The PDK used here is ASAP7 with modified .lib files: the timing, capacitance and power values were changed, while the .lef, .gds and wire RC files are unchanged. All results below are for the modified .lib, and differ from what the original PDK gives.

`src/rtl/sounder_sched.sv`:
```
// sounder_sched: time-gated snapshot scheduler for a timestamped AXI-Stream.
// Waits for the stream to reach start_time, then passes num_snap bursts of
// snap_len beats, one every snap_period beats, dropping everything else.
//
// Handshake semantics (both stream ports): a beat transfers on a rising clk
// edge where tvalid && tready are both high. A source holds tdata/tvalid and
// sidebands steady until the transfer. While capturing, the input port is a
// zero-latency combinational pass-through of the output port (tready flows
// upstream, tvalid/tdata flow downstream). While not capturing the input is
// always ready and its beats are discarded.
module sounder_sched #(
  parameter int WIDTH = 32,
  parameter int NIPC  = 2
) (
  input  logic                    clk,
  input  logic                    rst,
  // configuration / control
  input  logic                    arm,
  input  logic                    abort,
  input  logic [63:0]             start_time,
  input  logic [15:0]             num_snap,
  input  logic [31:0]             snap_len,
  input  logic [31:0]             snap_period,
  // input stream
  input  logic [NIPC*WIDTH-1:0]   i_axis_tdata,
  input  logic                    i_axis_tvalid,
  output logic                    i_axis_tready,
  input  logic [63:0]             i_axis_ttimestamp,
  input  logic                    i_axis_thas_time,
  // output stream
  output logic [NIPC*WIDTH-1:0]   o_axis_tdata,
  output logic                    o_axis_tvalid,
  input  logic                    o_axis_tready,
  output logic                    o_axis_tlast,
  output logic                    o_axis_teob,
  output logic [63:0]             o_axis_ttimestamp,
  output logic                    o_axis_thas_time,
  // status
  output logic                    busy,
  output logic                    late,
  output logic [15:0]             snap_cnt,
  output logic [1:0]              o_dbg_state
);

  localparam logic [1:0] S_IDLE    = 2'd0;
  localparam logic [1:0] S_WAIT    = 2'd1;
  localparam logic [1:0] S_CAPTURE = 2'd2;
  localparam logic [1:0] S_GAP     = 2'd3;

  logic [1:0]  r_state;
  logic [63:0] r_t_now;
  logic [31:0] r_beat_cnt;
  logic [15:0] r_snap_cnt;
  logic        r_late;
  logic        r_abort_pend;
  logic [63:0] r_start_time;
  logic [15:0] r_num_snap;
  logic [31:0] r_snap_len;
  logic [31:0] r_snap_period;

  logic [63:0] w_beat_time;
  logic [31:0] w_gap_len;
  logic [15:0] w_snap_cnt_inc;
  logic        w_in_hs;
  logic        w_wait_hit;
  logic        w_cap;
  logic        w_out_hs;
  logic        w_first;
  logic        w_last_cnt;
  logic        w_final;
  logic        w_abort_req;
  logic        w_abort_term;

  logic [1:0]  w_eb_state;
  logic [31:0] w_eb_cnt;
  logic [15:0] w_eb_snap;

  logic [1:0]  w_state_nx;
  logic [31:0] w_cnt_nx;
  logic [15:0] w_snap_cnt_nx;
  logic        w_late_nx;
  logic        w_abort_pend_nx;
  logic        w_load;

  // Beat time, capture qualification and output sideband decode.
  always_comb begin
    w_beat_time    = i_axis_thas_time ? i_axis_ttimestamp : r_t_now;
    w_gap_len      = r_snap_period - r_snap_len;
    w_snap_cnt_inc = r_snap_cnt + 16'd1;
    // In WAIT the qualifying beat is itself the first captured beat, so it is
    // presented downstream in the same cycle it is recognised.
    w_wait_hit     = (r_state == S_WAIT) && i_axis_tvalid && !abort &&
                     (w_beat_time >= r_start_time);
    w_cap          = !rst && ((r_state == S_CAPTURE) || w_wait_hit);
    i_axis_tready  = w_cap ? o_axis_tready : 1'b1;
    w_in_hs        = i_axis_tvalid && i_axis_tready;
    w_out_hs       = w_cap && i_axis_tvalid && o_axis_tready;
    w_first        = (r_beat_cnt == 32'd0);
    w_last_cnt     = (r_beat_cnt == (r_snap_len - 32'd1));
    w_final        = (r_num_snap != 16'd0) && (w_snap_cnt_inc == r_num_snap);
    w_abort_req    = abort || r_abort_pend;
    w_abort_term   = (r_state == S_CAPTURE) && w_abort_req;

    o_axis_tvalid     = w_cap && i_axis_tvalid;
    o_axis_tdata      = w_cap ? i_axis_tdata : '0;
    o_axis_thas_time  = o_axis_tvalid && w_first;
    o_axis_ttimestamp = o_axis_thas_time ? w_beat_time : 64'd0;
    o_axis_tlast      = o_axis_tvalid && (w_last_cnt || w_abort_term);
    o_axis_teob       = o_axis_tvalid && ((w_last_cnt && w_final) || w_abort_term);
  end

  // Where a normally completed captured beat leads: next beat, gap, next
  // snapshot or done.
  always_comb begin
    w_eb_state = S_CAPTURE;
    w_eb_cnt   = r_beat_cnt + 32'd1;
    w_eb_snap  = r_snap_cnt;
    if (w_last_cnt) begin
      w_eb_snap = w_snap_cnt_inc;
      w_eb_cnt  = 32'd0;
      if (w_final) begin
        w_eb_state = S_IDLE;
      end else if (r_snap_period > r_snap_len) begin
        w_eb_state = S_GAP;
      end
    end
  end

  // Scheduler next-state logic.
  always_comb begin
    w_state_nx      = r_state;
    w_cnt_nx        = r_beat_cnt;
    w_snap_cnt_nx   = r_snap_cnt;
    w_late_nx       = r_late;
    w_abort_pend_nx = r_abort_pend;
    w_load          = 1'b0;
    case (r_state)
      S_IDLE: begin
        if (arm && !abort) begin
          w_load          = 1'b1;
          w_state_nx      = S_WAIT;
          w_cnt_nx        = 32'd0;
          w_snap_cnt_nx   = 16'd0;
          w_late_nx       = 1'b0;
          w_abort_pend_nx = 1'b0;
        end
      end
      S_WAIT: begin
        if (abort) begin
          w_state_nx = S_IDLE;
        end else if (w_out_hs) begin
          if (w_beat_time > r_start_time) begin
            w_late_nx = 1'b1;
          end
          w_state_nx    = w_eb_state;
          w_cnt_nx      = w_eb_cnt;
          w_snap_cnt_nx = w_eb_snap;
        end
      end
      S_CAPTURE: begin
        if (w_out_hs) begin
          if (w_abort_req) begin
            // This beat went out with tlast/teob; the run ends here.
            w_state_nx      = S_IDLE;
            w_abort_pend_nx = 1'b0;
            if (w_last_cnt) begin
              w_snap_cnt_nx = w_snap_cnt_inc;
            end
          end else begin
            w_state_nx    = w_eb_state;
            w_cnt_nx      = w_eb_cnt;
            w_snap_cnt_nx = w_eb_snap;
          end
        end else if (w_abort_req) begin
          // A stalled beat still owes its tlast/teob; with nothing pending
          // the run just stops.
          if (i_axis_tvalid) begin
            w_abort_pend_nx = 1'b1;
          end else begin
            w_state_nx      = S_IDLE;
            w_abort_pend_nx = 1'b0;
          end
        end
      end
      S_GAP: begin
        if (abort) begin
          w_state_nx = S_IDLE;
        end else if (w_in_hs) begin
          if (r_beat_cnt == (w_gap_len - 32'd1)) begin
            w_state_nx = S_CAPTURE;
            w_cnt_nx   = 32'd0;
          end else begin
            w_cnt_nx = r_beat_cnt + 32'd1;
          end
        end
      end
      default: begin
        w_state_nx = S_IDLE;
      end
    endcase
  end

  // State, counters, stream clock and latched configuration.
  always_ff @(posedge clk) begin
    if (rst) begin
      r_state       <= S_IDLE;
      r_t_now       <= 64'd0;
      r_beat_cnt    <= 32'd0;
      r_snap_cnt    <= 16'd0;
      r_late        <= 1'b0;
      r_abort_pend  <= 1'b0;
      r_start_time  <= 64'd0;
      r_num_snap    <= 16'd0;
      r_snap_len    <= 32'd1;
      r_snap_period <= 32'd1;
    end else begin
      if (w_in_hs) begin
        r_t_now <= w_beat_time + 64'(NIPC);
      end
      r_state      <= w_state_nx;
      r_beat_cnt   <= w_cnt_nx;
      r_snap_cnt   <= w_snap_cnt_nx;
      r_late       <= w_late_nx;
      r_abort_pend <= w_abort_pend_nx;
      if (w_load) begin
        r_start_time  <= start_time;
        r_num_snap    <= num_snap;
        // A zero-length snapshot is meaningless; run it as one beat.
        r_snap_len    <= (snap_len == 32'd0) ? 32'd1 : snap_len;
        r_snap_period <= snap_period;
      end
    end
  end

  assign busy        = (r_state != S_IDLE);
  assign late        = r_late;
  assign snap_cnt    = r_snap_cnt;
  assign o_dbg_state = r_state;

endmodule

```
`config.mk`:
```
export PLATFORM = asap7
export DESIGN_NAME = sounder_sched
export DESIGN_NICKNAME = d
export VERILOG_FILES = /design/src/rtl/sounder_sched.sv
export SDC_FILE = /design/constraint.sdc
export NUM_CORES = 1
export LEC_CHECK = 0
export ABC_AREA = 1
export BUFFER_PORTS_ARGS = -buffer_cell BUFx2_ASAP7_75t_R
export CORE_MARGIN = 1
export CORE_UTILIZATION = 53
export CORNER = WC
export DETAILED_ROUTE_END_ITERATION = 10
export HOLD_SLACK_MARGIN = 6.0
export PLACE_DENSITY = 0.8
export SETUP_SLACK_MARGIN = 15.0
export SLEW_MARGIN = 5
export SYNTH_ARGS = -nofsm -noshare
export SYNTH_HDL_FRONTEND = slang
export SYNTH_SLANG_ARGS = --single-unit
export WC_NLDM_LIB_FILES = /design/modified/asap7sc7p5t_AO_RVT_SS_nldm_211120.lib /design/modified/asap7sc7p5t_INVBUF_RVT_SS_nldm_220122.lib /design/modified/asap7sc7p5t_OA_RVT_SS_nldm_211120.lib /design/modified/asap7sc7p5t_SIMPLE_RVT_SS_nldm_211120.lib /design/modified/asap7sc7p5t_SEQ_RVT_SS_nldm_220123.lib
```
`constraint.sdc`:
```
# times in ps, capacitances in fF
create_clock -name clk -period 1530 [get_ports clk]
set_input_delay 459 -clock clk [delete_from_list [all_inputs] [get_ports clk]]
set_output_delay 459 -clock clk [all_outputs]
set_load 3 [all_outputs]
```
`asap7_excerpts/config.mk`:
```
# From asap7/config.mk (excerpt)
# The design's config.mk overrides what is set with ?=.
export DONT_USE_CELLS          = *x1p*_ASAP7* *xp*_ASAP7*
export DONT_USE_CELLS          += SDF* ICG*
export IO_PLACER_H             ?= M4
export IO_PLACER_V             ?= M5
export PLACE_DENSITY ?= 0.60
export MIN_ROUTING_LAYER       ?= M2
export MIN_CLK_ROUTING_LAYER   ?= M4
export MAX_ROUTING_LAYER       ?= M7
```
`asap7_excerpts/tech.lef`:
```
# From asap7/lef/asap7_tech_1x_201209.lef (excerpt)
LAYER M2
  TYPE ROUTING ;
  DIRECTION HORIZONTAL ;
  WIDTH 0.018 ;
  PITCH 0.045 0.036 ;
END M2
LAYER M3
  TYPE ROUTING ;
  DIRECTION VERTICAL ;
  PITCH 0.036 ;
  WIDTH 0.018 ;
END M3
LAYER M4
  TYPE ROUTING ;
  DIRECTION HORIZONTAL ;
  PITCH 0.048 ;
  WIDTH 0.024 ;
END M4
LAYER M5
  TYPE ROUTING ;
  DIRECTION VERTICAL ;
  PITCH 0.048 ;
  WIDTH 0.024 ;
END M5
LAYER M6
  TYPE ROUTING ;
  DIRECTION HORIZONTAL ;
  PITCH 0.064 ;
  WIDTH 0.032 ;
END M6
LAYER M7
  TYPE ROUTING ;
  DIRECTION VERTICAL ;
  PITCH 0.064 ;
  WIDTH 0.032 ;
  TYPE ROUTING ;
  DIRECTION VERTICAL ;
END M7
# From asap7/lef/asap7sc7p5t_28_R_1x_220121a.lef (excerpt)
SITE asap7sc7p5t
  CLASS CORE ;
  SIZE 0.054 BY 0.270 ;
END asap7sc7p5t
```
`asap7_excerpts/setRC.tcl`:
```
# From asap7/setRC.tcl (excerpt)
# Resistance in kohm and capacitance in fF, per um of wire. Final timing uses extracted values instead.
set_layer_rc -layer M2 -resistance 4.62311E-02 -capacitance 1.84542E-01
set_layer_rc -layer M3 -resistance 3.63251E-02 -capacitance 1.53955E-01
set_layer_rc -layer M4 -resistance 2.03083E-02 -capacitance 1.89434E-01
set_layer_rc -layer M5 -resistance 1.93005E-02 -capacitance 1.71593E-01
set_layer_rc -layer M6 -resistance 1.18619E-02 -capacitance 1.76146E-01
set_layer_rc -layer M7 -resistance 1.25311E-02 -capacitance 1.47030E-01
set_wire_rc -signal -resistance 3.23151E-02 -capacitance 1.73323E-01
set_wire_rc -clock -resistance 5.13971E-02 -capacitance 1.44549E-01
```
`asap7_excerpts/modified/cells.lib`:
```
/* modified .lib (not the original values) */
/* Excerpt of the modified library that the flow read. Cells: for some kinds of gate, the type with
   the most total area after synthesis of run 1. Some cells of the worst setup path after layout of
   run 1 are included. Delay tables are given for some arcs of that path, cut to the rows and
   columns near its slews and loads. Where several tables fit an arc's edges, the slowest sets its
   delay; tables that set no delay on this path are left out. The other tables are samples, cut to
   their first index points. All files have the units and conditions of the first. Everything else
   is left out. */
/* /design/modified/asap7sc7p5t_AO_RVT_SS_nldm_211120.lib (modified) */
library (asap7sc7p5t_AO_RVT_SS_nldm_211120) {
  delay_model : table_lookup;
  capacitive_load_unit (1,ff);
  leakage_power_unit : "1pW";
  time_unit : "1ps";
  voltage_unit : "1V";
  nom_voltage : 0.63;
  lu_table_template (delay_template_7x7_x1) {
    variable_1 : input_net_transition;
    variable_2 : total_output_net_capacitance;
  }
  cell (AOI21x1_ASAP7_75t_R) {
    area : 0.11664;
    leakage_power () {
      value : 2080.09;
    }
    pin (Y) {
      direction : output;
      function : "(!A1 * !B) + (!A2 * !B)";
      timing () {
        related_pin : "A2";
        timing_sense : negative_unate;
        timing_type : combinational;
        cell_rise (delay_template_7x7_x1) {
          index_1 ("10, 20");
          index_2 ("1.44, 2.88");
          values ( \
            "26.5142, 38.1759", \
            "29.7738, 41.5051" \
          );
        }
      }
    }
    pin (A1) {
      direction : input;
      capacitance : 1.20446;
    }
    pin (A2) {
      direction : input;
      capacitance : 1.03586;
    }
    pin (B) {
      direction : input;
      capacitance : 1.24763;
    }
  }
}
/* /design/modified/asap7sc7p5t_INVBUF_RVT_SS_nldm_220122.lib (modified) */
library (asap7sc7p5t_INVBUF_RVT_SS_nldm_211120) {
  lu_table_template (delay_template_7x7_x1) {
    variable_1 : input_net_transition;
    variable_2 : total_output_net_capacitance;
  }
  cell (BUFx2_ASAP7_75t_R) {
    area : 0.0729;
    leakage_power () {
      value : 2527.11;
    }
    pin (Y) {
      direction : output;
      function : "A";
    }
    pin (A) {
      direction : input;
      capacitance : 0.491305;
    }
  }
  cell (BUFx6f_ASAP7_75t_R) {
    area : 0.1458;
    pin (Y) {
      direction : output;
      function : "A";
      timing () {
        related_pin : "A";
        timing_sense : positive_unate;
        timing_type : combinational;
        cell_fall (delay_template_7x7_x1) {
          index_1 ("5, 10, 20, 40");
          index_2 ("2.88, 5.76, 11.52");
          values ( \
            "20.6225, 23.5986, 28.5555", \
            "22.2861, 25.2059, 30.1196", \
            "25.3512, 28.3294, 33.2975", \
            "31.4061, 34.4047, 39.3467" \
          );
        }
      }
    }
    pin (A) {
      direction : input;
      capacitance : 1.08566;
    }
  }
  cell (INVx1_ASAP7_75t_R) {
    area : 0.04374;
    leakage_power () {
      value : 1499.17;
    }
    pin (Y) {
      direction : output;
      function : "!A";
      timing () {
        related_pin : "A";
        timing_sense : negative_unate;
        timing_type : combinational;
        cell_fall (delay_template_7x7_x1) {
          index_1 ("5, 10, 20");
          index_2 ("0.72, 1.44, 2.88, 5.76");
          values ( \
            "9.15387, 13.1529, 21.0293, 36.7483", \
            "11.3435, 15.2267, 23.1779, 38.8823", \
            "15.0531, 19.5074, 27.4123, 43.1878" \
          );
        }
      }
    }
    pin (A) {
      direction : input;
      capacitance : 0.682944;
    }
  }
}
/* /design/modified/asap7sc7p5t_OA_RVT_SS_nldm_211120.lib (modified) */
library (asap7sc7p5t_OA_RVT_SS_nldm_211120) {
  lu_table_template (delay_template_7x7_x1) {
    variable_1 : input_net_transition;
    variable_2 : total_output_net_capacitance;
  }
  power_lut_template (power_template_7x7_x1) {
    variable_1 : input_transition_time;
    variable_2 : total_output_net_capacitance;
  }
  cell (OA21x2_ASAP7_75t_R) {
    area : 0.10206;
    leakage_power () {
      value : 4492.22;
    }
    pin (Y) {
      direction : output;
      function : "(A1 * B) + (A2 * B)";
      internal_power () {
        related_pin : "B";
        when : "(!A1 * A2)";
        rise_power (power_template_7x7_x1) {
          index_1 ("5, 10, 20");
          index_2 ("1.44, 2.88");
          values ( \
            "0.125265, 0.130768", \
            "0.123512, 0.128821", \
            "0.120552, 0.12536" \
          );
        }
      }
    }
    pin (A1) {
      direction : input;
      capacitance : 0.523265;
    }
    pin (A2) {
      direction : input;
      capacitance : 0.553782;
    }
    pin (B) {
      direction : input;
      capacitance : 0.54224;
    }
  }
  cell (OAI21x1_ASAP7_75t_R) {
    area : 0.11664;
    pin (Y) {
      direction : output;
      function : "(!A1 * !A2) + (!B)";
      timing () {
        related_pin : "B";
        timing_sense : negative_unate;
        timing_type : combinational;
        when : "(!A1 * A2)";
        cell_fall (delay_template_7x7_x1) {
          index_1 ("10, 20, 40, 80, 160");
          index_2 ("0.72, 1.44, 2.88");
          values ( \
            "14.122, 17.7281, 24.7318", \
            "17.7486, 21.3877, 28.342", \
            "23.152, 27.9005, 35.8806", \
            "30.3948, 36.9998, 47.6465", \
            "40.4668, 49.2669, 63.7124" \
          );
        }
      }
    }
    pin (A1) {
      direction : input;
      capacitance : 1.0488;
    }
    pin (A2) {
      direction : input;
      capacitance : 0.891854;
    }
    pin (B) {
      direction : input;
      capacitance : 1.19091;
    }
  }
}
/* /design/modified/asap7sc7p5t_SIMPLE_RVT_SS_nldm_211120.lib (modified) */
library (asap7sc7p5t_SIMPLE_RVT_SS_nldm_211120) {
  lu_table_template (delay_template_7x7_x1) {
    variable_1 : input_net_transition;
    variable_2 : total_output_net_capacitance;
  }
  power_lut_template (power_template_7x7_x1) {
    variable_1 : input_transition_time;
    variable_2 : total_output_net_capacitance;
  }
  cell (AND2x2_ASAP7_75t_R) {
    area : 0.08748;
    leakage_power () {
      value : 4765.35;
    }
    pin (Y) {
      direction : output;
      function : "(A * B)";
    }
    pin (A) {
      direction : input;
      capacitance : 0.519095;
    }
    pin (B) {
      direction : input;
      capacitance : 0.56885;
    }
  }
  cell (AND5x2_ASAP7_75t_R) {
    area : 0.2916;
    pin (Y) {
      direction : output;
      function : "(A * B * C * D * E)";
      timing () {
        related_pin : "B";
        timing_sense : positive_unate;
        timing_type : combinational;
        cell_fall (delay_template_7x7_x1) {
          index_1 ("10, 20, 40");
          index_2 ("5.76, 11.52");
          values ( \
            "54.4473, 71.1485", \
            "58.466, 75.16", \
            "66.8543, 83.589" \
          );
        }
      }
    }
    pin (A) {
      direction : input;
      capacitance : 1.07974;
    }
    pin (B) {
      direction : input;
      capacitance : 1.02672;
    }
    pin (C) {
      direction : input;
      capacitance : 1.05829;
    }
    pin (D) {
      direction : input;
      capacitance : 1.0231;
    }
    pin (E) {
      direction : input;
      capacitance : 1.00696;
    }
  }
  cell (MAJx2_ASAP7_75t_R) {
    area : 0.13122;
    leakage_power () {
      value : 4950.8;
    }
    pin (Y) {
      direction : output;
      function : "(A * B) + (A * C) + (B * C)";
      timing () {
        related_pin : "A";
        timing_sense : positive_unate;
        timing_type : combinational;
        when : "(!B * C)";
        cell_rise (delay_template_7x7_x1) {
          index_1 ("20, 40");
          index_2 ("1.44, 2.88");
          values ( \
            "29.146, 33.8342", \
            "34.5296, 39.1602" \
          );
        }
      }
    }
    pin (A) {
      direction : input;
      capacitance : 0.528086;
    }
    pin (B) {
      direction : input;
      capacitance : 0.993918;
    }
    pin (C) {
      direction : input;
      capacitance : 0.83849;
    }
  }
  cell (NAND2x1_ASAP7_75t_R) {
    area : 0.08748;
    leakage_power () {
      value : 1234.08;
    }
    pin (Y) {
      direction : output;
      function : "(!A) + (!B)";
      timing () {
        related_pin : "B";
        timing_sense : negative_unate;
        timing_type : combinational;
        cell_rise (delay_template_7x7_x1) {
          index_1 ("10, 20, 40, 80");
          index_2 ("0.72, 1.44");
          values ( \
            "18.289, 24.7764", \
            "22.9879, 29.2388", \
            "30.2682, 38.4979", \
            "40.3128, 51.499" \
          );
        }
      }
    }
    pin (A) {
      direction : input;
      capacitance : 1.12838;
    }
    pin (B) {
      direction : input;
      capacitance : 1.12782;
    }
  }
  cell (NOR2x1_ASAP7_75t_R) {
    area : 0.08748;
    leakage_power () {
      value : 2109.95;
    }
    pin (Y) {
      direction : output;
      function : "(!A * !B)";
    }
    pin (A) {
      direction : input;
      capacitance : 0.864989;
    }
    pin (B) {
      direction : input;
      capacitance : 0.879202;
    }
  }
  cell (NOR2x2_ASAP7_75t_R) {
    area : 0.1458;
    pin (Y) {
      direction : output;
      function : "(!A * !B)";
      timing () {
        related_pin : "B";
        timing_sense : negative_unate;
        timing_type : combinational;
        cell_fall (delay_template_7x7_x1) {
          index_1 ("80, 160");
          index_2 ("1.44, 2.88, 5.76");
          values ( \
            "33.3988, 42.0817, 55.4101", \
            "45.9321, 57.9568, 76.5903" \
          );
        }
      }
    }
    pin (A) {
      direction : input;
      capacitance : 1.66532;
    }
    pin (B) {
      direction : input;
      capacitance : 1.77304;
    }
  }
  cell (OR3x1_ASAP7_75t_R) {
    area : 0.08748;
    leakage_power () {
      value : 1730.51;
    }
    pin (Y) {
      direction : output;
      function : "(A) + (B) + (C)";
      timing () {
        related_pin : "A";
        timing_sense : positive_unate;
        timing_type : combinational;
        cell_rise (delay_template_7x7_x1) {
          index_1 ("5, 10");
          index_2 ("0.72, 1.44");
          values ( \
            "24.256, 30.4009", \
            "26.455, 32.6301" \
          );
        }
      }
    }
    pin (A) {
      direction : input;
      capacitance : 0.620572;
    }
    pin (B) {
      direction : input;
      capacitance : 0.57732;
    }
    pin (C) {
      direction : input;
      capacitance : 0.577909;
    }
  }
  cell (XOR2x2_ASAP7_75t_R) {
    area : 0.16038;
    leakage_power () {
      value : 3258.61;
    }
    pin (Y) {
      direction : output;
      function : "(A * !B) + (!A * B)";
      timing () {
        related_pin : "A";
        timing_sense : positive_unate;
        timing_type : combinational;
        when : "!B";
        cell_rise (delay_template_7x7_x1) {
          index_1 ("5, 10, 20");
          index_2 ("1.44, 2.88, 5.76");
          values ( \
            "23.0016, 27.2531, 34.5783", \
            "24.0158, 28.2582, 35.5783", \
            "25.763, 30.0052, 37.3136" \
          );
        }
      }
      internal_power () {
        related_pin : "B";
        when : "!A";
        rise_power (power_template_7x7_x1) {
          index_1 ("5, 10");
          index_2 ("1.44, 2.88");
          values ( \
            "0.225413, 0.232308", \
            "0.224029, 0.230646" \
          );
        }
      }
    }
    pin (A) {
      direction : input;
      capacitance : 1.06754;
    }
    pin (B) {
      direction : input;
      capacitance : 1.13546;
    }
  }
}
/* /design/modified/asap7sc7p5t_SEQ_RVT_SS_nldm_220123.lib (modified) */
library (asap7sc7p5t_SEQ_RVT_SS_nldm_220123) {
  lu_table_template (delay_template_7x7) {
    variable_1 : input_net_transition;
    variable_2 : total_output_net_capacitance;
  }
  power_lut_template (passive_power_template_7x1) {
    variable_1 : input_transition_time;
  }
  cell (DFFHQNx1_ASAP7_75t_R) {
    area : 0.2916;
    leakage_power () {
      value : 5540.9;
    }
    pin (QN) {
      direction : output;
      function : "IQN";
      timing () {
        related_pin : "CLK";
        timing_sense : non_unate;
        timing_type : rising_edge;
        cell_rise (delay_template_7x7) {
          index_1 ("5, 10");
          index_2 ("0.72, 1.44, 2.88");
          values ( \
            "48.2255, 53.5743, 62.3328", \
            "49.4903, 54.8355, 63.5981" \
          );
        }
      }
    }
    pin (CLK) {
      direction : input;
      capacitance : 0.540432;
      internal_power () {
        when : "(!D * !QN)";
        fall_power (passive_power_template_7x1) {
          index_1 ("5, 10");
          values ( \
            "0.546075, 0.543531" \
          );
        }
      }
    }
    pin (D) {
      direction : input;
      capacitance : 0.634918;
    }
    ff (IQN,IQNN) {
      clocked_on : "CLK";
      next_state : "!D";
    }
  }
}
```
The following results are with the modified .lib, not the original.
Cells and area after synthesis of run 1, for the excerpt's cell types:

Instances and area
* DFFHQNx1: number 260, area of all instances 75.816 um^2
* XOR2x2: number 231, area of all instances 37.048 um^2
* OA21x2: number 298, area of all instances 30.414 um^2
* NOR2x1: number 296, area of all instances 25.894 um^2
* AOI21x1: number 151, area of all instances 17.613 um^2
* BUFx2: number 220, area of all instances 16.038 um^2
* AND2x2: number 178, area of all instances 15.571 um^2
* INVx1: number 345, area of all instances 15.090 um^2
* OAI21x1: number 122, area of all instances 14.230 um^2
* NAND2x1: number 154, area of all instances 13.472 um^2
* MAJx2: number 39, area of all instances 5.118 um^2
* OR3x1: number 9, area of all instances 0.787 um^2
* BUFx6f: number 4, area of all instances 0.583 um^2
* NOR2x2: number 4, area of all instances 0.583 um^2
* other types (25): number 499, area of all instances 56.075 um^2
* all cells: number 2810, area of all instances 324.332 um^2

Worst setup path after layout of run 1, arc by arc:

Extracted parasitics: loads include the wires, and delays are computed at the effective capacitance, not at the whole load.

* kind: input to output
* arrival at the input port: 459.0 ps

Arc by arc
* BUFx12f: timing arc A to Y, edges fall to fall, wire delay to the input 0.4 ps, input transition 1.4 ps, load capacitance 12.79 fF, arc delay 22.3 ps
* BUFx12f: timing arc A to Y, edges fall to fall, wire delay to the input 0.7 ps, input transition 18.1 ps, load capacitance 18.65 fF, arc delay 29.6 ps
* BUFx6f: timing arc A to Y, edges fall to fall, wire delay to the input 2.0 ps, input transition 24.4 ps, load capacitance 7.47 fF, arc delay 30.8 ps
* AOI21x1: timing arc A2 to Y, edges fall to rise, wire delay to the input 0.8 ps, input transition 18.5 ps, load capacitance 1.76 fF, arc delay 31.8 ps
* BUFx3: timing arc A to Y, edges rise to rise, wire delay to the input 0.1 ps, input transition 48.1 ps, load capacitance 0.85 fF, arc delay 30.1 ps
* BUFx3: timing arc A to Y, edges rise to rise, wire delay to the input 0.1 ps, input transition 10.8 ps, load capacitance 1.71 fF, arc delay 21.4 ps
* INVx1: timing arc A to Y, edges rise to fall, wire delay to the input 0.1 ps, input transition 13.0 ps, load capacitance 2.15 fF, arc delay 20.4 ps
* NAND2x1: timing arc B to Y, edges fall to rise, wire delay to the input 0.2 ps, input transition 28.9 ps, load capacitance 0.62 fF, arc delay 25.2 ps
* MAJx2: timing arc A to Y, edges rise to rise, wire delay to the input 0.0 ps, input transition 35.9 ps, load capacitance 1.78 fF, arc delay 34.4 ps
* OAI21x1: timing arc B to Y, edges rise to fall, wire delay to the input 0.3 ps, input transition 18.0 ps, load capacitance 1.35 fF, arc delay 20.2 ps
* AOI21x1: timing arc B to Y, edges fall to rise, wire delay to the input 0.1 ps, input transition 23.1 ps, load capacitance 1.42 fF, arc delay 31.7 ps
* OAI21x1: timing arc B to Y, edges rise to fall, wire delay to the input 0.2 ps, input transition 41.2 ps, load capacitance 1.86 fF, arc delay 30.4 ps
* OAI21x1: timing arc A1 to Y, edges fall to rise, wire delay to the input 0.3 ps, input transition 33.7 ps, load capacitance 1.70 fF, arc delay 32.8 ps
* AOI21x1: timing arc A2 to Y, edges rise to fall, wire delay to the input 0.1 ps, input transition 42.5 ps, load capacitance 1.98 fF, arc delay 32.5 ps
* OAI21x1: timing arc A1 to Y, edges fall to rise, wire delay to the input 0.2 ps, input transition 44.7 ps, load capacitance 2.77 fF, arc delay 43.8 ps
* NOR2x2: timing arc B to Y, edges rise to fall, wire delay to the input 0.3 ps, input transition 82.8 ps, load capacitance 1.81 fF, arc delay 36.1 ps
* AND5x2: timing arc B to Y, edges fall to fall, wire delay to the input 0.2 ps, input transition 35.3 ps, load capacitance 3.46 fF, arc delay 58.1 ps
* BUFx12f: timing arc A to Y, edges fall to fall, wire delay to the input 0.3 ps, input transition 30.6 ps, load capacitance 21.47 fF, arc delay 31.8 ps
* BUFx12f: timing arc A to Y, edges fall to fall, wire delay to the input 11.0 ps, input transition 43.4 ps, load capacitance 8.31 fF, arc delay 33.2 ps
* AND2x4: timing arc B to Y, edges fall to fall, wire delay to the input 1.5 ps, input transition 15.4 ps, load capacitance 1.76 fF, arc delay 33.0 ps
* BUFx6f: timing arc A to Y, edges fall to fall, wire delay to the input 0.3 ps, input transition 13.9 ps, load capacitance 3.61 fF, arc delay 24.0 ps

* arrival time: 1132.6 ps
* data required time: 1071.0 ps
* setup slack: -61.6 ps

The following results are with the modified .lib, not the original.
==> results of run 1 <==
==> path summary, 6_finish.rpt <==
check	startpoint	end	slack [ps]	cells past startpoint
hold / removal	r_t_now[13]	r_t_now[13]	66	1
setup reg to reg	r_t_now[55]	r_beat_cnt[1]	505	20
setup / recovery	i_axis_thas_time	o_axis_ttimestamp[48]	-62	21
hold reg to reg	r_t_now[13]	r_t_now[13]	66	1
==> cell families (layout without fill, tap and decap cells) <==
group	Yosys count	in the layout	share of synthesized area, %
adders and majority gates	40	40	1.64
buffers and inverters	587	1016	10.3
AOI/OAI and AO/OA	786	786	26.4
xor gates and xnor gates	268	268	13.3
DFF	260	260	23.4
and+or+nand+nor	869	869	25.0
==> where the power goes <==
| group | leakage, nW | switching, mW | internal (mW) |
|---|---|---|---|
| Sequential | 1240 | 0.0395 | 0.255 |
| Clock | 230 | 0.0697 | 0.106 |
| Combinational | 7190 | 0.318 | 0.360 |
| Total | 8670 | 0.428 | 0.721 |
==> cell usage in the layout, fill, tap and decap left out, types with 82 or more instances in the layout <==
master,synthesis,layout
NOR2x1,296,256
DFFHQNx1,260,260
OAI21x1,122,122
NAND2x1,154,151
XOR2x2,231,231
INVx1,345,333
OA211x2,82,82
AOI21x1,151,151
BUFx6f,4,88
BUFx2,220,363
AND2x2,178,110
BUFx3,12,161
AND3x1,112,112
OA21x2,298,298
AO21x1,106,103
==> worst max-delay path, stage by stage <==
cell and delay [ps]:
BUFx12f 22, BUFx12f 30, BUFx6f 31, AOI21x1 32, BUFx3 30, BUFx3 21, INVx1 20, NAND2x1 25
MAJx2 34, OAI21x1 20, AOI21x1 32, OAI21x1 30, OAI21x1 33, AOI21x1 33, OAI21x1 44, NOR2x2 36
AND5x2 58, BUFx12f 32, BUFx12f 33, AND2x4 33, BUFx6f 24
==> state kept, by name, indices dropped and copies added, names as in the netlist <==
register and cells:
snap_cnt 16, r_start_time 64, r_num_snap 16, o_dbg_state 2, late 1, r_snap_len 32
r_snap_period 32, r_beat_cnt 32, r_t_now 64, r_abort_pend 1
==> metal layers <==
metal	vias up	share of wire [%]	global-route usage, %
M7	-	0	0
M6	0	0	0
M5	2	4.4	3.40
M4	307	11	3.36
M3	1559	50	30.2
M2	13981	34	30.2
M1	9937	-	-
==> cell type report <==
type	instances	area, um2	share of cell area, %
clock inverter	7	0.612	0.158
tap	182	5.31	1.37
clock buffer	26	7.23	1.87
sequential	260	75.8	19.6
inverter	347	15.5	4.02
timing repair buffer	636	60.0	15.5
multi-input combinational	1963	222	57.4
==> repair_timing <==
item | 4_1_cts | 5_1_grt
cloned | 11 | 2
setup endpoints to repair | 133 | 131
setup buffers | 25 | 10
pin swaps | 36 | 27
resized for setup | 302 | 26
==> impl_metrics.yaml, run 1 <==
run_status:
  status: "complete, but fails checks"
  violations: "negative setup slack"
cts:
  clk_latency_ps: 112
  cts_buffers: 19
  cts_root_buf: "BUFx8"
  cts-hold-fix-buffers: 0
  htree_levels: 1
  cts_num_sinks: 260
  clock_path_buffers: 3
  clkTransAtPathRegs_ps: 21
  cts_tree: "done"
placed_design:
  gp_congestion: 0.600
  dp_hpwl_mm: 6.45
  io_buffers: 431
  placed_cells: 3341
  place_ws_ps: -134
  place_area_um2: 362
timing:
  setup_viol: 65
  hold_viol_final: 0
  skew_ps: 12.0
  min_period_over_period_pct: 104
  finalSetupTns_ps: -3448
  rsz0062_at_grt: "yes"
  whs_ps: 66.4
  max_freq_ghz: 0.628
  period_minus_slack_ps: 1592
  slew_viol_final: 0
  finalWorstSetupSlack_ps: -61.6
  worst_slew_pin_slew_ps: 273
  slew_headroom_pct: 14.6
synthesis:
  synthTopCellsByArea: "DFFHQNx1 23%, XOR2x2 11%, OA21x2 9.4%, NOR2x1 8.0%, AOI21x1 5.4%"
  syn_area_per_cell_um2: 0.115
  synth_top_area_cell: "DFFHQNx1"
  netlist_top_cells_count: "345 x INVx1, 298 x OA21x2, 296 x NOR2x1, 260 x DFFHQNx1, 231 x XOR2x2"
  yosysSeqAreaShare_pct: 23.4
  synth_top_area_share_pct: 23.4
  ys_types: 39
  synthCells: 2810
  synthMostInstantiatedCell: "INVx1"
  syn-num-nets: 3090
  synth-main-ff-cell: "DFFHQNx1"
  async_flop_share_pct: 0
  mappedNetlistArea_um2: 324
  yosysWarnings: 1
  ys_ff_latch: 260
final_layout:
  stdcell_count: 3421
  drive_above_1_share_pct: 49.6
  finalInstanceArea_um2: 386
  diodes: 0
  area_delta_synth_final_pct: 19.1
  nets: 3507
  final_util_pct: 63.7
  num-fill-cells: 2910
detailed_routing:
  vias_per_cell: 7.54
  drc_errors: 0
  vias: 25786
  antenna_left: 0
  wl_m2_mm: 2.91
  dr.pass1.iters: 4
  routed_wl_mm: 8.52
  wl_m3_mm: 4.29
  wl_m4_um: 944
  drt_iter0_drc: 483
  wl_per_cell_um: 2.49
setup_path:
  cp-start-kind: "input pin"
  critPathKind: "in -> out"
  cp-end-kind: "output port"
  crit_required_ps: 1071
  crit_arrival_ps: 1133
  cp_max_fo: 15
die:
  pin_count: 432
  row_count: 91
  die-height_um: 26.7
  die_area_um2: 715
  die_x_um: 26.7
  core_um2: 606
  start_util_pct: 53.5
global_route:
  grtUsageTotal_pct: 13.9
  grt_pass1_wl_mm: 12.8
  grt-ovfl-total: 0
  grt_max_degree: 105
  first_global_vias: 24469
hold_path:
  hold_path.class: "reg -> reg"
job:
  cap_violations: 0
power:
  leakage_nw: 8670
  max-vdd-ir-drop_uv: 1510
  power_mw: 1.16
  power.density_nw_per_um2: 2990
Power figures use the tool's default switching activity.
==> run 2: changes to the inputs <==
SKIP_CTS_REPAIR_TIMING = 1   (was default)
The following results are with the modified .lib, not the original.
==> run 2 against run 1 <==
  * The run still ends with negative setup slack unresolved
  * Wire length down 0.73%
  * Combinational power about the same
  * Count of clock-buffer cells in the layout unchanged
  * Clock power is essentially flat
  * Flip-flop and latch count did not move
  * Sequential power is essentially flat
  * Global-route usage fell by 0.44 points
  * Final cell count fell by 0.20%
  * First-iteration DRC count increased by 17%
  * Critical path type unchanged
  * Largest power group unchanged
==> impl_metrics.yaml, run 2 (synthesis results as in run 1) <==
run_status:
  status: "complete, but fails checks"
  violations: "negative setup slack"
timing:
  skew_ps: 12.9
  hold_viol_final: 0
  finalWorstSetupSlack_ps: -61.4
  max_freq_ghz: 0.628
  period_minus_slack_ps: 1591
  slew_viol_final: 0
  worst_slew_pin_slew_ps: 291
  whs_ps: 66.6
  setup_viol: 128
  rsz0062_at_grt: "yes"
  slew_headroom_pct: 9.17
  min_period_over_period_pct: 104
detailed_routing:
  vias_per_cell: 7.55
  dr.pass1.iters: 4
  routed_wl_mm: 8.46
  wl_m2_mm: 2.90
  wl_per_cell_um: 2.48
  wl_m3_mm: 4.27
  drc_errors: 0
  wl_m4_um: 939
  vias: 25761
  drt_iter0_drc: 566
  antenna_left: 0
setup_path:
  worstReg2RegStart: "r_t_now[43]"
  critPathKind: "in -> out"
  critical-path-top-delay-family: "simple AND/OR/NAND/NOR gates"
  crit_required_ps: 1071
  r2r-end: "r_beat_cnt[1]"
  r2r_slack_ps: 502
  crit_chain: "BUFx16f -> BUFx12f -> BUFx3 -> AOI21x1 -> XOR2x2 -> NOR2x2 -> NAND2x2 -> NOR2x1 -> AND4x2 -> OAI21x1 -> AOI21x1 -> OAI21x1 -> NOR2x2 -> AND5x2 -> BUFx12f -> BUFx12f -> AND2x4 -> BUFx6f"
  cp-start-kind: "input pin"
  cp.buffers_inverters: 6
  cp_slowest_cell: "AND4x2"
  startpoint: "i_axis_thas_time"
  cp-end-kind: "output port"
  crit_arrival_ps: 1132
  slowest_delay_ps: 79
  cp_max_fo: 10
  path_common_cell: "BUFx12f"
  reg2reg_depth: 19
hold_path:
  hp-start: "r_t_now[13]"
  hold_path.class: "reg -> reg"
  hold_end: "r_t_now[13]"
  holdPathStages: 1
die:
  die_x_um: 26.7
  core_um2: 606
  die-height_um: 26.7
  row_count: 91
  start_util_pct: 53.5
  pin_count: 432
  die_area_um2: 715
power:
  power_mw: 1.15
  leakage_nw: 8490
  max-vdd-ir-drop_uv: 1510
  p_sw_mw: 0.426
  p_sw_share_pct: 37.0
  power.density_nw_per_um2: 3010
  p_int_mw: 0.719
  p_clk_share_pct: 15.3
  combPwrFrac_pct: 59.1
  seq_power_share_pct: 25.6
global_route:
  grt_pass1_wl_mm: 12.4
  first_global_vias: 24041
  grt-ovfl-total: 0
  grtUsageTotal_pct: 13.5
  grt_max_degree: 105
placed_design:
  io_buffers: 431
  dp_hpwl_mm: 6.45
  gp_congestion: 0.600
cts:
  clk_latency_ps: 112
  cts_buffers: 19
  htree_levels: 1
  clock_path_buffers: 3
  cts_num_sinks: 260
  cts_root_buf: "BUFx8"
  cts_tree: "done"
  clkTransAtPathRegs_ps: 21
final_layout:
  nets: 3500
  num-fill-cells: 2903
  mostFrequentLayoutCell: "BUFx2"
  area_delta_synth_final_pct: 18.3
  final_util_pct: 63.3
  final_cell_mix: "375 x BUFx2, 337 x INVx1, 298 x OA21x2"
  drive_above_1_share_pct: 49.2
  diodes: 0
  reg_top3: "r_start_time: 64 flops, r_t_now: 64 flops"
job:
  cap_violations: 0
run 2: cell count changes in the layout (fill, tap and decap cells not counted), moves of 3 or more:
| cell | delta |
|---|---|
| BUFx6f | -11 |
| NOR2x2 | -3 |
| AND2x4 | -3 |
| BUFx2 | +12 |
| INVx2 | -4 |
| INVx1 | +4 |
| NOR2x1 | +3 |
| BUFx3 | -5 |
| AND2x2 | +3 |
| BUFx12f | -5 |
run 2: per-layer routing:
metal / track usage [%] / share of wire [%] / vias to the layer above
M7: 0 / 0 / -
M3: 28.9 / 50 / 1628
M6: 0 / 0 / 0
M1: - / - / 9923
M4: 3.29 / 11 / 299
M5: 3.15 / 4.2 / 0
M2: 29.8 / 34 / 13911
run 2: layout make-up:
cell class	instances	area, um2	share of cell area (%)
Clock buffer	26	7.23	1.88
Clock inverter	7	0.612	0.160
Inverter	347	15.5	4.04
Multi-Input combinational cell	1963	221	57.7
Sequential cell	260	75.8	19.8
Tap cell	182	5.31	1.38
Timing Repair Buffer	629	57.8	15.1
run 2: stage by stage:
| stage | cell area [um2] | setup slack (ps) | setup TNS, ps | instances |
|---|---|---|---|---|
| 6_report | 384 | -61.4 | -4119 | 3414 |
| 5_1_grt | 384 | -88.5 | -7674 | 3414 |
| 4_1_cts | 370 | -137 | -12221 | 3374 |
| 3_5_place_dp | 362 | -134 | -11994 | 3341 |
| 3_3_place_gp | 362 | -123 | -10536 | 3341 |
| 2_1_floorplan | 330 | -77.1 | -4756 | 2810 |
run 2: how the worst max path moves through the flow:
stage                                 end  slack (ps)  cells past startpoint
global placement    o_axis_ttimestamp[19]        -123                     17
finish              o_axis_ttimestamp[51]         -61                     18
floorplan           o_axis_ttimestamp[54]         -77                     20
CTS                 o_axis_ttimestamp[22]        -137                     18
global route        o_axis_ttimestamp[51]         -89                     19
detailed placement  o_axis_ttimestamp[22]        -134                     18
run 2: power groups by stage:
stage / clock (mW) / combinational [mW] / sequential, mW
after floorplan: 0 / 0.604 / 0.287
after global placement: 0 / 0.658 / 0.300
after detailed placement: 0 / 0.665 / 0.301
after CTS: 0.177 / 0.668 / 0.295
after global routing: 0.182 / 0.708 / 0.297
final: 0.176 / 0.682 / 0.295
==> run 3: changes to the inputs <==
ABC_AREA = default   (was 1)
CORE_UTILIZATION = 52   (was 53)
PLACE_DENSITY = 0.79   (was 0.8)
The following results are with the modified .lib, not the original.
==> run 3 against run 2 <==
  * The run still ends with negative setup slack unresolved
  * Die area down 1.3%
  * Register-to-register slack worse by 170 ps
  * Total power down 15%
  * Combinational power down 22%
  * Via count down 1.7%
  * Critical path depth down 1
  * Flip-flop and latch count unchanged
  * Count of clock-buffer cells in the layout up 3
==> impl_metrics.yaml, run 3 <==
final_layout:
  drive_above_1_share_pct: 54.4
  reg_top3: "r_start_time: 64 flops, r_t_now: 64 flops"
  diodes: 0
  final_cell_mix: "316 x BUFx2, 260 x DFFHQNx1, 212 x BUFx3"
  nets: 3238
  multi_input_area_um2: 214
  mostFrequentLayoutCell: "BUFx2"
  stdcell_count: 3149
  seqCellArea_um2: 75.8
  area_delta_synth_final_pct: 17.9
  num-fill-cells: 2800
detailed_routing:
  wl_per_cell_um: 2.63
  drc_errors: 0
  antenna_left: 0
  vias: 25333
  routed_wl_mm: 8.29
  dr.pass1.iters: 4
  vias_per_cell: 8.04
  drt_iter0_drc: 491
cts:
  cts_buffers: 19
  htree_levels: 1
  cts_num_sinks: 260
  clock_path_buffers: 3
  cts_root_buf: "BUFx8"
  clk_latency_ps: 113
  clkTransAtPathRegs_ps: 20
  cts_tree: "done"
die:
  row_count: 90
  pin_count: 432
  die-height_um: 26.6
  core_um2: 596
  start_util_pct: 52.7
  die_area_um2: 706
  die_x_um: 26.6
synthesis:
  synthCells: 2661
  synthTopCellsByArea: "DFFHQNx1 24%, BUFx2 8.4%, OA211x2 7.6%, XNOR2x2 7.6%, AND2x2 6.9%"
  yosysWarnings: 1
  mappedNetlistArea_um2: 314
  syn-num-nets: 2941
  async_flop_share_pct: 0
  syn_area_per_cell_um2: 0.118
  synth_top_area_share_pct: 24.2
  synth-main-ff-cell: "DFFHQNx1"
  yosysSeqAreaShare_pct: 24.2
  synth_top_area_cell: "DFFHQNx1"
  ys_ff_latch: 260
  ys_types: 39
  netlist_top_cells_count: "363 x BUFx2, 260 x DFFHQNx1, 247 x AND2x2, 213 x NAND2x1, 205 x OA211x2"
  synthMostInstantiatedCell: "BUFx2"
setup_path:
  crit_required_ps: 1071
  startpoint: "i_axis_thas_time"
  cp-start-kind: "input pin"
  critPathKind: "in -> out"
  crit_arrival_ps: 1259
  cp_max_fo: 54
  cp-end-kind: "output port"
  worstReg2RegStart: "r_beat_cnt[0]"
timing:
  whs_ps: 77.7
  min_period_over_period_pct: 112
  period_minus_slack_ps: 1718
  max_freq_ghz: 0.582
  hold_viol_final: 0
  slew_headroom_pct: 24.7
  worst_slew_pin_slew_ps: 241
  slew_viol_final: 0
  setup_viol: 133
  finalSetupTns_ps: -22005
  skew_ps: 11.9
  finalWorstSetupSlack_ps: -188
  rsz0062_at_grt: "yes"
power:
  p_sw_mw: 0.318
  p_sw_share_pct: 32.3
  p_clk_share_pct: 17.9
  seq_power_share_pct: 28.0
  leakage_nw: 8500
  power.density_nw_per_um2: 2660
  combPwrFrac_pct: 54.1
  max-vdd-ir-drop_uv: 1250
  p_int_mw: 0.659
hold_path:
  hold_path.class: "reg -> reg"
  hp-start: "r_t_now[52]"
placed_design:
  io_buffers: 431
  gp_congestion: 0.616
  placed_cells: 3096
  dp_hpwl_mm: 6.19
run_status:
  violations: "negative setup slack"
  status: "complete, but fails checks"
job:
  cap_violations: 0
global_route:
  grt_max_degree: 150
  first_global_vias: 23124
  grt_pass1_wl_mm: 12.0
  grtUsageTotal_pct: 13.0
  grt-ovfl-total: 0
## run 3: path summary, 6_finish.rpt
| check | endpoint | slack (ps) | depth (start not counted) |
|---|---|---|---|
| setup / recovery | o_axis_tdata[31] | -188 | 17 |
| hold / removal | r_t_now[52] | 78 | 1 |
| setup reg to reg | r_beat_cnt[31] | 330 | 11 |
| hold reg to reg | r_t_now[52] | 78 | 1 |
## run 3: layout make-up
| type | count | share of cell area, % |
|---|---|---|
| clock inverters | 3 | 0.118 |
| flip-flops and latches | 260 | 20.5 |
| multi-input cells | 1890 | 57.9 |
| well taps | 180 | 1.42 |
| clock buffers | 29 | 2.07 |
| inverters | 145 | 1.72 |
| repair buffers | 642 | 16.3 |
## run 3: critical path, stage by stage
cell	delay, ps
BUFx12f	20
BUFx12f	26
BUFx12f	29
BUFx4f	29
AO21x2	56
OA222x2	61
AO222x2	84
AO21x1	51
AO211x2	54
AO211x2	52
OA31x2	44
OA21x2	45
BUFx3	26
BUFx6f	24
BUFx16f	30
AND2x4	72
BUFx3	31
## run 3: metal layers
metal / vias up / wire length [um] / share of wire (%) / track usage [%]
M3: 1751 / 4120 / 50 / 27.1
M5: 8 / 325 / 3.9 / 2.91
M7: - / 0 / 0 / 0
M6: 0 / 10 / 0.12 / 0.150
M2: 13668 / 2840 / 34 / 28.6
M1: 9621 / - / - / -
M4: 285 / 994 / 12 / 4.18
## run 3: kinds of logic (layout without fill, tap and decap cells)
family,count (synthesis),after routing,share of synthesized area (%)
simple gates,1047,1047,30.9
compound gates,604,604,22.4
buf+inv,511,819,10.5
flops,260,260,24.2
xor+xnor,214,214,10.9
fa+ha+maj,25,25,1.07
## run 3: per-stage QoR
stage	cell area [um2]	utilization (%)	worst slack [ps]	power, mW
floorplan	317	-	-151	0.736
global placement	343	57.7	-212	0.779
detailed placement	343	57.7	-223	0.785
CTS	352	59.0	-226	0.959
global route	370	62.1	-188	1.01
finish	370	62.1	-188	0.985
## run 3: power groups by stage
stage | Clock, mW | Combinational [mW] | Sequential [mW]
3_5_place_dp | 0 | 0.505 | 0.280
5_1_grt | 0.183 | 0.548 | 0.277
6_report | 0.177 | 0.533 | 0.276
3_3_place_gp | 0 | 0.499 | 0.280
2_1_floorplan | 0 | 0.471 | 0.265
4_1_cts | 0.178 | 0.506 | 0.275
